`config.mk`:
```
export PLATFORM = asap7
export DESIGN_NAME = bypass_fifo_n_flat
export DESIGN_NICKNAME = d
export VERILOG_FILES = /design/src/rtl/bypass_fifo_n_if.sv /design/src/rtl/bypass_fifo_n.sv /design/src/flat_wrapper.sv
export SDC_FILE = /design/constraint.sdc
export NUM_CORES = 1
export LEC_CHECK = 0
export BUFFER_PORTS_ARGS = -buffer_cell BUFx3_ASAP7_75t_R
export CAP_MARGIN = 20
export CORE_ASPECT_RATIO = 1.5
export CORE_UTILIZATION = 50
export CORNER = WC
export DETAILED_ROUTE_END_ITERATION = 8
export PLACE_DENSITY = 0.69
export SLEW_MARGIN = 20
export SYNTH_ARGS = -nofsm -noshare
export SYNTH_HDL_FRONTEND = slang
export SYNTH_SLANG_ARGS = --single-unit
export TNS_END_PERCENT = 1
```
`constraint.sdc`:
```
# times in ps, capacitances in fF
create_clock -name CLK -period 450 [get_ports CLK]
set_clock_uncertainty 5 [all_clocks]
set_input_delay 67.5 -clock CLK [delete_from_list [all_inputs] [get_ports CLK]]
set_output_delay 67.5 -clock CLK [all_outputs]
set_load 2 [all_outputs]
```
`src/rtl/bypass_fifo_n_if.sv`:
```
// bypass_fifo_n_if: enqueue/dequeue handshake bundle for bypass_fifo_n.
// OVERFLOW/UNDERFLOW exist only when BYPASS_FIFO_N_ERR_CHECK_EN is defined.
interface bypass_fifo_n_if #(
   parameter int WIDTH = 8,
   parameter int DEPTH = 4
);
   localparam int CW = $clog2(DEPTH + 1);
   logic             ENQ;
   logic [WIDTH-1:0] ENQ_VALUE;
   logic             NOT_FULL;
   logic [CW-1:0]    COUNT;
   logic             CONSUMED_BEFORE;
   logic             CLR_CONSUMED;
   logic             CONSUMED;
   logic             NOT_EMPTY;
   logic [WIDTH-1:0] DEQ_VALUE;
   logic             DEQ;
`ifdef BYPASS_FIFO_N_ERR_CHECK_EN
   logic             OVERFLOW;
   logic             UNDERFLOW;
   modport master (
      output ENQ, ENQ_VALUE, CLR_CONSUMED, DEQ,
      input  NOT_FULL, COUNT, CONSUMED_BEFORE, CONSUMED, NOT_EMPTY, DEQ_VALUE,
      input  OVERFLOW, UNDERFLOW
   );
   modport slave (
      input  ENQ, ENQ_VALUE, CLR_CONSUMED, DEQ,
      output NOT_FULL, COUNT, CONSUMED_BEFORE, CONSUMED, NOT_EMPTY, DEQ_VALUE,
      output OVERFLOW, UNDERFLOW
   );
`else
   modport master (
      output ENQ, ENQ_VALUE, CLR_CONSUMED, DEQ,
      input  NOT_FULL, COUNT, CONSUMED_BEFORE, CONSUMED, NOT_EMPTY, DEQ_VALUE
   );
   modport slave (
      input  ENQ, ENQ_VALUE, CLR_CONSUMED, DEQ,
      output NOT_FULL, COUNT, CONSUMED_BEFORE, CONSUMED, NOT_EMPTY, DEQ_VALUE
   );
`endif
endinterface

```
`src/rtl/bypass_fifo_n.sv`:
```
// bypass_fifo_n: DEPTH-entry FIFO with same-cycle bypass when empty and a per-round consumed flag.
// Define BYPASS_FIFO_N_ERR_CHECK_EN to add sticky OVERFLOW/UNDERFLOW flags.
module bypass_fifo_n #(
   parameter int WIDTH = 8,
   parameter int DEPTH = 4
) (
   input logic           CLK,
   input logic           RST,
   bypass_fifo_n_if.slave io
);
   localparam int CW = $clog2(DEPTH + 1);
   localparam int PW = DEPTH > 1 ? $clog2(DEPTH) : 1;
   logic [WIDTH-1:0] mem_q [DEPTH];
   logic [PW-1:0]    head_q, head_d, tail_q, tail_d;
   logic [CW-1:0]    count_q, count_d;
   logic             consumed_q, consumed_d;
   logic             empty, full, wr, rd;
   // A bypass (empty, ENQ & DEQ) neither writes nor reads; a full ENQ is only taken alongside DEQ.
   always_comb begin
      empty      = count_q == '0;
      full       = count_q == CW'(DEPTH);
      wr         = io.ENQ & ~(empty & io.DEQ) & (~full | io.DEQ);
      rd         = io.DEQ & ~empty;
      head_d     = rd ? (head_q == PW'(DEPTH - 1) ? '0 : head_q + 1'b1) : head_q;
      tail_d     = wr ? (tail_q == PW'(DEPTH - 1) ? '0 : tail_q + 1'b1) : tail_q;
      count_d    = count_q + CW'(wr) - CW'(rd);
      consumed_d = io.CLR_CONSUMED ? 1'b0 : (io.ENQ | consumed_q);
   end
   always_ff @(posedge CLK) begin
      if (RST) begin
         head_q     <= '0;
         tail_q     <= '0;
         count_q    <= '0;
         consumed_q <= 1'b0;
      end else begin
         head_q     <= head_d;
         tail_q     <= tail_d;
         count_q    <= count_d;
         consumed_q <= consumed_d;
      end
   end
   always_ff @(posedge CLK) begin
      if (!RST && wr) mem_q[tail_q] <= io.ENQ_VALUE;
   end
   assign io.NOT_FULL        = ~full;
   assign io.NOT_EMPTY       = ~empty | io.ENQ;
   assign io.COUNT           = count_q;
   assign io.DEQ_VALUE       = empty ? io.ENQ_VALUE : mem_q[head_q];
   assign io.CONSUMED_BEFORE = consumed_q;
   assign io.CONSUMED        = io.ENQ | consumed_q;
`ifdef BYPASS_FIFO_N_ERR_CHECK_EN
   logic overflow_q, overflow_d, underflow_q, underflow_d, ovf_evt, unf_evt;
   always_comb begin
      ovf_evt     = io.ENQ & ~io.DEQ & full;
      unf_evt     = io.DEQ & ~io.ENQ & empty;
      overflow_d  = overflow_q | ovf_evt;
      underflow_d = underflow_q | unf_evt;
   end
   always_ff @(posedge CLK) begin
      if (RST) begin
         overflow_q  <= 1'b0;
         underflow_q <= 1'b0;
      end else begin
         overflow_q  <= overflow_d;
         underflow_q <= underflow_d;
      end
   end
`ifndef SYNTHESIS
   always_ff @(posedge CLK) begin
      if (!RST && ovf_evt) $display("%m: enqueue while full at %0t", $time);
      if (!RST && unf_evt) $display("%m: dequeue while empty at %0t", $time);
   end
`endif
   assign io.OVERFLOW  = overflow_q;
   assign io.UNDERFLOW = underflow_q;
`endif
endmodule

```
`src/flat_wrapper.sv`:
```
// flat-port wrapper written by rule: the top's interface ports become plain ports
module bypass_fifo_n_flat 
#(
   parameter int WIDTH = 8,
   parameter int DEPTH = 4
)
  (CLK, RST, io_ENQ, io_ENQ_VALUE, io_CLR_CONSUMED, io_DEQ, io_NOT_FULL, io_COUNT, io_CONSUMED_BEFORE, io_CONSUMED, io_NOT_EMPTY, io_DEQ_VALUE);
  bypass_fifo_n_if #(.WIDTH(WIDTH), .DEPTH(DEPTH)) io_i ();
  input logic CLK;
  input logic RST;
  input wire logic [$bits(io_i.ENQ)-1:0] io_ENQ;
  input wire logic [$bits(io_i.ENQ_VALUE)-1:0] io_ENQ_VALUE;
  input wire logic [$bits(io_i.CLR_CONSUMED)-1:0] io_CLR_CONSUMED;
  input wire logic [$bits(io_i.DEQ)-1:0] io_DEQ;
  output wire logic [$bits(io_i.NOT_FULL)-1:0] io_NOT_FULL;
  output wire logic [$bits(io_i.COUNT)-1:0] io_COUNT;
  output wire logic [$bits(io_i.CONSUMED_BEFORE)-1:0] io_CONSUMED_BEFORE;
  output wire logic [$bits(io_i.CONSUMED)-1:0] io_CONSUMED;
  output wire logic [$bits(io_i.NOT_EMPTY)-1:0] io_NOT_EMPTY;
  output wire logic [$bits(io_i.DEQ_VALUE)-1:0] io_DEQ_VALUE;
  assign io_i.ENQ = io_ENQ;
  assign io_i.ENQ_VALUE = io_ENQ_VALUE;
  assign io_i.CLR_CONSUMED = io_CLR_CONSUMED;
  assign io_i.DEQ = io_DEQ;
  assign io_NOT_FULL = io_i.NOT_FULL;
  assign io_COUNT = io_i.COUNT;
  assign io_CONSUMED_BEFORE = io_i.CONSUMED_BEFORE;
  assign io_CONSUMED = io_i.CONSUMED;
  assign io_NOT_EMPTY = io_i.NOT_EMPTY;
  assign io_DEQ_VALUE = io_i.DEQ_VALUE;
  bypass_fifo_n #(.WIDTH(WIDTH), .DEPTH(DEPTH)) u_core (.CLK(CLK), .RST(RST), .io(io_i));
endmodule
```
---- After elaboration in Yosys (flattened, before gate mapping) ----
Memories as Yosys holds them, arrays and structs flattened. A register that Yosys moved wholly into a read port is not among the register bits.
Cells that the tools add are included.
cells by class
  add/subtract/negate cells ............... 4
  eq/ne operators ......................... 3
  mux-type cells .......................... 7
  bitwise logic cells ..................... 10
  reductions and logical operators ........ 4
operators by type and width
  cell                   count
  $mux W2                4
  $mux W8                1
  $add A2 B1 Y2 const B  2
  $and A1 B1 Y1          4
  $eq A2 B2 Y1 const B   2
  $add A3 B1 Y3          1
  $eq A3 B3 Y1 const B   1
  $logic_not A3 Y1       1
  $not A1 Y1             3
  $or A1 B1 Y1           3
  $sub A3 B1 Y3          1
  $mux W1                2
  $reduce_or A2 Y1       1
  $logic_and A1 B1 Y1    1
  $logic_not A1 Y1       1
storage, ports and cells
  bits in registers ....................... 8
  RAM bits ................................ 32
  input bits .............................. 13
  output and inout port bits .............. 15
  word-level logic and storage cells ...... 33
  memories ................................ 1
memories
  name          words  width  read ports  clocked after memory_dff  wr ports  line                 text
  u_core.mem_q  4      8      1           1                         1         bypass_fifo_n.sv:13  logic [WIDTH-1:0] mem_q [DEPTH];

---- Depth between registers and ports, before layout ----
Gate-level depths: netlist of the first run.
  depth in word-level cells ............... 8
  mapped depth ............................ 6

---- Least setup slack after synthesis of the first run ----
OpenSTA, ideal clock, no wires.
  path type ............................... flip-flop to output port
  start point ............................. register (tool-made name)
  end point ............................... output io_DEQ_VALUE[3]
  data arrival time ....................... 299.9 ps
  data required time ...................... 377.5 ps
  path slack .............................. 77.6 ps
  stages on the path, launching flop included .. 6
  path buffers ............................ 1
  cells stage by stage .................... DFFHQNx1 BUFx2 NAND2x1 OA211x2 OR3x1 OA21x2
RTL lines
  what              line                text
  end: declaration  flat_wrapper.sv:20  output wire logic [$bits(io_i.DEQ_VALUE)-1:0] io_DEQ_VALUE;

==> results of run 1 <==
==> cell usage in the layout (no fill, tap or decap), types with 3 or more instances in the layout <==
master and count:
DFFHQNx1 41, OA21x2 24, AO21x1 19, BUFx3 27, NAND2x1 26, BUFx2 12, AND2x2 3, NAND2x2 6
INVx1 40, OA211x2 17, AND3x1 21, OR3x1 25
==> layer usage <==
metal  part of all wire, %  wire [um]  vias to the layer above  track usage, %
M1                       -          -                      901               -
M2                      38        218                     1166           16.08
M3                      52        301                       85           16.08
M4                     7.3         42                       12           2.743
M5                     2.4         14                        0           2.244
M6                       0          0                        0               0
M7                       0          0                        -               0
==> flip-flops by register name (all words and copies together) (netlist names), named ones only <==
| register | cells |
|---|---|
| u_core.mem_q | 32 |
| u_core.io.COUNT | 3 |
| u_core.head_q | 2 |
| u_core.tail_q | 2 |
| u_core.io.CONSUMED_BEFORE | 1 |
==> Yosys cell counts <==
| master | n | area (um^2) |
|---|---|---|
| OAI21x1 | 2 | 0.2333 |
| BUFx6f | 4 | 0.5832 |
| OA211x2 | 17 | 1.983 |
| XNOR2x1 | 2 | 0.3499 |
| BUFx2 | 6 | 0.4374 |
| OR3x1 | 25 | 2.187 |
| AND4x1 | 2 | 0.2041 |
| XNOR2x2 | 1 | 0.1604 |
| XOR2x2 | 1 | 0.1604 |
| NAND2x1 | 28 | 2.449 |
| DFFHQNx1 | 42 | 12.25 |
| AO21x1 | 19 | 1.662 |
| AO211x2 | 1 | 0.2333 |
| BUFx12f | 1 | 0.2624 |
| NAND2x2 | 4 | 0.5832 |
| BUFx3 | 4 | 0.3499 |
| AOI21x1 | 2 | 0.2333 |
| INVx2 | 2 | 0.1166 |
| OA21x2 | 24 | 2.449 |
| AO21x2 | 1 | 0.1021 |
| OR4x1 | 1 | 0.1021 |
| NOR2x2 | 1 | 0.1458 |
| AND3x2 | 1 | 0.1021 |
| INVx1 | 40 | 1.750 |
| AND2x2 | 3 | 0.2624 |
| AND3x1 | 22 | 1.925 |
==> how the worst max path moves through the flow <==
stage	from	end	depth (start not counted)
2_1_floorplan	flop	io_DEQ_VALUE[3]	5
3_3_place_gp	u_core.io.COUNT[1]$_SDFF_PP0_	io_DEQ_VALUE[7]	4
3_5_place_dp	flop	io_DEQ_VALUE[0]	6
4_1_cts	flop	io_DEQ_VALUE[0]	6
5_1_grt	flop	io_DEQ_VALUE[3]	6
6_report	flop	io_DEQ_VALUE[0]	6
==> repair_timing <==
| action | 4_1_cts | 5_1_grt |
|---|---|---|
| gates resized for setup | 6 | 1 |
| hold endpoints to repair | 1 | 0 |
| hold buffers | 1 | 0 |
| setup endpoints to repair | 8 | 8 |
| pin swaps | 0 | 0 |
==> critical path: cells and delay by family (launching register included) <==
kind / cells / cell delay (ps)
AND/OR/NAND/NOR: 2 / 62
AO/OA/AOI/OAI: 2 / 83
flip-flops: 1 / 106
buffers and inverters: 2 / 71
==> kinds of logic (layout without fill, tap and decap cells) <==
| logic type | after synthesis | count (layout) |
|---|---|---|
| DFF | 42 | 42 |
| buffers and inverters | 57 | 86 |
| xor gates and xnor gates | 4 | 4 |
| AOI/OAI and AO/OA | 66 | 66 |
| and+or+nand+nor | 87 | 87 |
==> cell type report <==
class / count / area [um^2] / area share (%)
clock inverters: 2 / 0.1458 / 0.4083
inverters: 42 / 1.866 / 5.227
well taps: 70 / 2.041 / 5.717
clock buffers: 6 / 0.4811 / 1.347
multi-input cells: 157 / 15.66 / 43.85
flip-flops and latches: 42 / 12.26 / 34.34
repair buffers: 36 / 3.251 / 9.106
==> power by group through the flow <==
stage	logic, mW	registers [mW]	clock network, mW
CTS	0.0794	0.134	0.0422
detailed placement	0.0780	0.138	0
global route	0.0835	0.135	0.0453
finish	0.0794	0.134	0.0419
floorplan	0.0661	0.136	0
global placement	0.0779	0.138	0
==> results.yml, run 1 <==
clocking:
  clockBufferDepth: 2
  htreeDepth: 2
  clk_pin_slew_ps: 63
  clockRootBuffer: "BUFx2"
  cts.sink_count: 42
  clk_latency_ps: 80
  cts_tree: "done"
  postCtsSetupBuffers: 0
  cts-buffers-inserted: 5
global_route:
  track_usage_pct: 7.644
  grt_pass1_vias: 2084
  globalRoute.totalOverflow: 0
  grt_pass1_wl_um: 934
  grt_max_degree: 25
drt:
  drt_wl_total_um: 575
  drt-initial-drc-count: 35
  vias: 2164
  avgViaCountPerCell: 6.096
  drc: 0
  wire_per_inst_um: 1.620
  ant_nets: 0
  dr.pass1.iters: 2
placement:
  post-dp-hpwl_um: 416.9
  portBuffers: 27
  dp_slack_ps: 57.34
  dpl.cell_count: 346
  postPlaceCellArea_um2: 34.69
  gp_congestion: 0.5456
synthesis:
  netlist_area_um2: 31.27
  yosysUniqueCellTypes: 26
  ys.warnings.count: 1
  synth_comb_area_leader: "simple AND/OR/NAND/NOR gates"
  synth-seq-cells: 42
  syn_nets: 269
  syn_inst: 256
  synth_compound_area_share_pct: 22.05
  avgSynthCellArea_um2: 0.1222
  synthAdderAreaFrac_pct: 0
  synth_xor_area_share_pct: 2.145
  synth_simple_gate_area_share_pct: 25.45
  ys_seq_area_share_pct: 39.16
setup_path:
  crit_type: "flop to primary output"
  worst_setup_path_start_kind: "flop"
  worst_path_max_delay_cell: "DFFHQNx2"
  reg2reg_slack_ps: 81
  critPathRequiredTime_ps: 378
  worstRegToRegCells: 5
  critPathMaxFanout: 24
  reg2reg_from: "u_core.io.COUNT[1]$_SDFF_PP0_"
  max_stage_delay_ps: 106
  cp_cell_sequence: "BUFx12f > NAND2x1 > OA211x2 > OR3x1 > OA21x2 > BUFx3"
  worstSetupEndpointType: "primary output"
  arrival_ps: 409
  r2r-end: "u_core.mem_q[2][1]$_DFFE_PP_"
min_path:
  hp-class: "input pin to flop"
  whs_endpoint: "u_core.mem_q[3][3]$_DFFE_PP_"
  hold_start: "io_ENQ_VALUE[3]"
  hold_path_depth: 2
power:
  seqPwrFrac_pct: 52.5
  combinationalPowerShare_pct: 31.1
  irDropWorstVdd_uv: 1676
  power.density_mw_per_mm2: 7149
  p_leak_nw: 421.8
  swShare_pct: 29.00
  p_int_uw: 180.8
  switching_power_uw: 74.02
  p_total_uw: 255.3
  clockPowerShare_pct: 16.4
sta:
  worst_pin_slew_ps: 134.0
  finalHoldViolCount: 0
  period_needed_ps: 481.8
  maxSlewHeadroom_pct: 58.13
  max_freq_mhz: 2075
  finalCritPeriodShare_pct: 107.1
  rsz0062_at_grt: "true"
  setup_slack_ps: -31.83
  setup_viol: 8
  whs_ps: 9.596
  tns_ps: -222.5
  drv_slew: 0
final_layout:
  nFillCells: 371
  area_growth_pct: 14.17
  stdcell_area_um2: 35.71
  finalNonFillerCells: 355
  antenna-diode-count: 0
  drive_above_1_share_pct: 36.49
  final_core_util_pct: 58.80
  nets: 297
die:
  dieArea_um2: 98.83
  die_y_um: 11.69
  pin_count: 28
  rows: 35
  die_w_um: 8.457
  core_region_area_um2: 60.73
  start_util_pct: 51.50
outcome:
  violations: "setup timing"
  outcome: "complete, but fails checks"
job:
  cap_violations: 0
Note: power is estimated with default switching activity, not from simulation.
==> run 2: changes to the inputs <==
--- a/config.mk
+++ b/config.mk
@@ -8,5 +8,5 @@
 export BUFFER_PORTS_ARGS = -buffer_cell BUFx3_ASAP7_75t_R
 export CAP_MARGIN = 20
-export CORE_ASPECT_RATIO = 1.5
+export CORE_ASPECT_RATIO = 1.75
 export CORE_UTILIZATION = 50
 export CORNER = WC
--- a/constraint.sdc
+++ b/constraint.sdc
@@ -4,3 +4,3 @@
 set_input_delay 67.5 -clock CLK [delete_from_list [all_inputs] [get_ports CLK]]
 set_output_delay 67.5 -clock CLK [all_outputs]
-set_load 2 [all_outputs]
+set_load 10 [all_outputs]
==> run 2 against run 1 <==
  * Wire length rose by 2.8%
  * Highest routed layer unchanged
  * Worst hold slack better by 1.4 ps
  * Fmax is 2.2% lower
  * Critical path type unchanged
  * Critical endpoint is now io_DEQ_VALUE[4]
  * First-iteration DRC count grew 74%
  * Register-to-register slack got worse by 22 ps
  * The flow still finishes with violations (setup timing)
  * Clock power rose by 16%
  * Die area increased by 0.60%
==> results.yml, run 2 (synthesis results as in run 1) <==
outcome:
  outcome: "complete, but fails checks"
  violations: "setup timing"
final_layout:
  antenna-diode-count: 0
  nFillCells: 367
  layout_common_cells: "DFFHQNx1 (41), INVx1 (40), NAND2x1 (27)"
  multi_input_area_um2: 15.60
  final_core_util_pct: 59.57
  drive_above_1_share_pct: 35.92
  largest_reg_flops: 32
  max_flop_register: "u_core.mem_q"
  seq_area_um2: 12.26
  final_common_cell: "DFFHQNx1"
  nets: 296
  area_growth_pct: 16.08
drt:
  drt_wl_total_um: 591
  ant_nets: 0
  drt-initial-drc-count: 61
  dr.pass1.iters: 2
  avgViaCountPerCell: 6.025
  wire_per_inst_um: 1.642
  drc: 0
  route.m4.wl_um: 44
  wl_m2_um: 212
  top_layer: "M5"
  vias: 2169
  routed-wl-m3_um: 319
min_path:
  whs_endpoint: "u_core.mem_q[3][4]$_DFFE_PP_"
  hold_start: "io_ENQ_VALUE[4]"
  hp-class: "input pin to flop"
  hold_path_depth: 2
die:
  pin_count: 28
  rows: 38
  die_y_um: 12.46
  core_region_area_um2: 60.94
  dieArea_um2: 99.42
  start_util_pct: 51.32
  die_w_um: 7.978
sta:
  whs_ps: 10.95
  maxSlewHeadroom_pct: 56.96
  setup_viol: 8
  rsz0062_at_grt: "true"
  worst_pin_slew_ps: 137.7
  finalHoldViolCount: 0
  tns_ps: -302.5
  setup_slack_ps: -42.55
  period_needed_ps: 492.6
  drv_slew: 0
  finalCritPeriodShare_pct: 109.5
  max_freq_mhz: 2030
clocking:
  clk_pin_slew_ps: 58
  clk_latency_ps: 83
  cts_tree: "done"
  htreeDepth: 2
  clockRootBuffer: "BUFx2"
  clockBufferDepth: 2
  cts-buffers-inserted: 5
  cts.sink_count: 42
setup_path:
  worst_path_max_delay_cell: "DFFHQNx2"
  r2r-end: "u_core.mem_q[2][0]$_DFFE_PP_"
  worstSetupEndpointType: "primary output"
  crit_buf_inv: 2
  path_delay_family: "flip-flops"
  critPathRequiredTime_ps: 378
  critPathMaxFanout: 32
  reg2reg_slack_ps: 59
  cp_cell_sequence: "BUFx12f > NAND2x1 > OA211x2 > OR3x1 > OA21x2 > BUFx6f"
  crit_type: "flop to primary output"
  worstRegToRegCells: 6
  arrival_ps: 420
  max_stage_delay_ps: 100
  worst_setup_path_start_kind: "flop"
  reg2reg_from: "u_core.io.COUNT[2]$_SDFF_PP0_"
global_route:
  track_usage_pct: 8.157
  grt_pass1_vias: 2096
  grt_pass1_wl_um: 966
  grt_max_degree: 33
  globalRoute.totalOverflow: 0
placement:
  gp_congestion: 0.5637
  post-dp-hpwl_um: 435.1
  portBuffers: 27
power:
  irDropWorstVdd_uv: 2116
  p_leak_nw: 432.6
  p_total_uw: 276.9
  power.density_mw_per_mm2: 7628
job:
  cap_violations: 0
-- run 2: cell count changes in the layout (fill, tap and decap cells not counted), sizes merged --
| cell | change |
|---|---|
| BUF | +1 |
| INV | -2 |
-- run 2: timing repair --
item | CTS | global route
cloned | 0 | 0
hold endpoints to repair | 1 | 0
setup buffers | 0 | 0
hold buffers | 1 | 0
resized for setup | 20 | 0
endpoints found under the setup margin | 9 | 8
-- run 2: worst max-delay path by stage --
stage | startpoint | endpoint | cells past startpoint
6_report | flop | io_DEQ_VALUE[4] | 6
5_1_grt | flop | io_DEQ_VALUE[4] | 6
4_1_cts | flop | io_DEQ_VALUE[4] | 6
3_5_place_dp | flop | io_DEQ_VALUE[3] | 6
3_3_place_gp | flop | io_DEQ_VALUE[4] | 6
2_1_floorplan | flop | io_DEQ_VALUE[3] | 5
-- run 2: per-stage QoR --
stage | cells | worst slack [ps] | area, um^2
final | 360 | -42.55 | 36.30
after CTS | 360 | -40.81 | 36.30
after global routing | 360 | -58.10 | 36.30
after floorplan | 256 | 56.59 | 31.27
after detailed placement | 351 | 46.37 | 34.82
after global placement | 351 | 45.47 | 34.82
-- run 2: where the power goes --
| group | internal, mW | leakage, nW | switching [mW] | total [mW] |
|---|---|---|---|---|
| clock | 0.0210 | 11.8 | 0.0278 | 0.0488 |
| sequential | 0.122 | 125 | 0.0113 | 0.133 |
| combinational | 0.0477 | 296 | 0.0467 | 0.0947 |
| total | 0.191 | 433 | 0.0858 | 0.277 |
-- run 2: layer usage --
metal | GRT usage, % | vias to the layer above
M3 | 18.28 | 101
M6 | 0 | 0
M5 | 2.682 | 0
M7 | 0 | -
M1 | - | 901
M4 | 3.018 | 11
M2 | 15.50 | 1156
-- run 2: area by class of cell --
| class | count | area share (%) |
|---|---|---|
| clock buffers | 8 | 2.088 |
| multi-input cells | 157 | 42.97 |
| inverters | 42 | 5.141 |
| repair buffers | 35 | 9.920 |
| flip-flops and latches | 42 | 33.78 |
| well taps | 76 | 6.104 |
==> run 3: changes to the inputs <==
Settings changed: REMOVE_ABC_BUFFERS set to 1.
==> run 3 against run 2 <==
  * The run still ends with setup timing unresolved
  * Power grew 0.32%
  * Cell area grew 1.3%
  * Fmax grew 0.30%
  * Utilization grew 0.79 points
  * Clock-buffer cell count shrank 2
  * Die area is the same
  * Flip-flop and latch count is the same
  * Setup slack gained 1.5 ps
  * Register-to-register slack lost 11 ps
  * Critical path type unchanged
==> results.yml, run 3 (synthesis results as in run 1) <==
outcome:
  outcome: "complete, but fails checks"
  violations: "setup timing"
sta:
  rsz0062_at_grt: "true"
  period_needed_ps: 491.1
  finalCritPeriodShare_pct: 109.1
  drv_slew: 0
  finalHoldViolCount: 0
  max_freq_mhz: 2036
  whs_ps: 9.262
  setup_viol: 8
  setup_slack_ps: -41.07
  worst_pin_slew_ps: 141.3
  maxSlewHeadroom_pct: 55.85
placement:
  gp_congestion: 0.5550
  dp_slack_ps: 37.02
  post-dp-hpwl_um: 389.6
  dpl.cell_count: 350
  portBuffers: 27
die:
  die_y_um: 12.46
  rows: 38
  die_w_um: 7.978
  start_util_pct: 51.32
  dieArea_um2: 99.42
  pin_count: 28
  core_region_area_um2: 60.94
power:
  power.density_mw_per_mm2: 7553
  p_leak_nw: 438.7
  switching_power_uw: 88.47
  irDropWorstVdd_uv: 1664
  combinationalPowerShare_pct: 34.3
  clockPowerShare_pct: 17.6
  swShare_pct: 31.84
  p_int_uw: 188.9
  seqPwrFrac_pct: 48.0
final_layout:
  max_flop_register: "u_core.mem_q"
  drive_above_1_share_pct: 37.02
  layout_common_cells: "DFFHQNx1 (41), INVx1 (40), NAND2x1 (27)"
  final_core_util_pct: 60.36
  final_common_cell: "DFFHQNx1"
  nets: 301
  area_growth_pct: 17.62
  nFillCells: 369
  largest_reg_flops: 32
  finalNonFillerCells: 365
  antenna-diode-count: 0
global_route:
  grt_max_degree: 33
  globalRoute.totalOverflow: 0
  grt_pass1_wl_um: 959
  track_usage_pct: 7.857
  grt_pass1_vias: 2168
clocking:
  cts_tree: "done"
  clk_latency_ps: 83
  clk_pin_slew_ps: 60
  cts-buffers-inserted: 5
  clockBufferDepth: 2
  htreeDepth: 2
  clockRootBuffer: "BUFx2"
  cts.sink_count: 42
  postCtsSetupBuffers: 0
drt:
  route.m4.wl_um: 33
  wl_m2_um: 223
  drt-initial-drc-count: 51
  vias: 2177
  avgViaCountPerCell: 5.964
  routed-wl-m3_um: 303
  ant_nets: 0
  drt_wl_total_um: 582
  wire_per_inst_um: 1.595
  drc: 0
  dr.pass1.iters: 2
  top_layer: "M5"
setup_path:
  crit_type: "flop to primary output"
  worst_setup_path_start_kind: "flop"
  arrival_ps: 419
  critPathRequiredTime_ps: 378
  worstSetupEndpointType: "primary output"
  critPathMaxFanout: 32
job:
  cap_violations: 0
min_path:
  hp-class: "input pin to flop"
run 3: cell types whose count changed in the layout (fill, tap and decap cells not counted):
cell    before  now
AND3x2       2    1
AND3x4       0    1
BUFx2       13   16
BUFx3       19   20
BUFx4f       1    0
INVx3        0    1
INVx6        0    1
run 3: routing by layer:
metal / global-route usage (%) / up-vias
M1: - / 909
M2: 15.53 / 1172
M3: 16.98 / 77
M4: 2.931 / 19
M5: 2.768 / 0
M6: 0 / 0
M7: 0 / -
run 3: worst paths after layout:
kind | depth (start not counted) | end | startpoint | slack, ps
hold / removal | 2 | u_core.mem_q[3][0]$_DFFE_PP_ | io_ENQ_VALUE[0] | 9
setup reg to reg | 6 | u_core.mem_q[2][7]$_DFFE_PP_ | u_core.io.COUNT[2]$_SDFF_PP0_ | 48
setup / recovery | 6 | io_DEQ_VALUE[3] | flop | -41
hold reg to reg | 2 | u_core.mem_q[3][4]$_DFFE_PP_ | u_core.mem_q[3][4]$_DFFE_PP_ | 91
run 3: per-stage QoR:
step / power, mW / setup TNS (ps) / cell area, um^2
2_1_floorplan: 0.2116 / -279.9 / 29.64
3_3_place_gp: 0.2269 / 0 / 34.76
3_5_place_dp: 0.2271 / 0 / 34.76
4_1_cts: 0.2784 / -320.0 / 36.32
5_1_grt: 0.2878 / -460.9 / 36.79
6_report: 0.2778 / -306.7 / 36.79
run 3: worst max-delay path: stages, from the launching register on:
cell and delay [ps]:
DFFHQNx2 101, BUFx12f 41, NAND2x1 17, OA211x2 57
OR3x1 45, OA21x2 29, BUFx6f 35
run 3: final cells by class:
type	count	area, um^2	share of cell area [%]
clock buffers	6	0.5686	1.546
clock inverters	2	0.1895	0.5153
inverters	42	1.866	5.073
multi-input cells	157	15.70	42.69
flip-flops and latches	42	12.26	33.33
well taps	76	2.216	6.025
repair buffers	40	3.980	10.82
run 3: power groups by stage:
| stage | Clock [mW] | Combinational [mW] | Sequential [mW] |
|---|---|---|---|
| 2_1_floorplan | 0 | 0.0736 | 0.138 |
| 3_3_place_gp | 0 | 0.0897 | 0.137 |
| 3_5_place_dp | 0 | 0.0898 | 0.137 |
| 4_1_cts | 0.0499 | 0.0949 | 0.134 |
| 5_1_grt | 0.0530 | 0.0999 | 0.135 |
| 6_report | 0.0490 | 0.0954 | 0.133 |
run 3: timing repair:
item | 4_1_cts | 5_1_grt
endpoints found under the hold margin | 2 | 5
setup endpoints to repair | 9 | 9
hold buffers | 2 | 5
gates resized for setup | 20 | 1
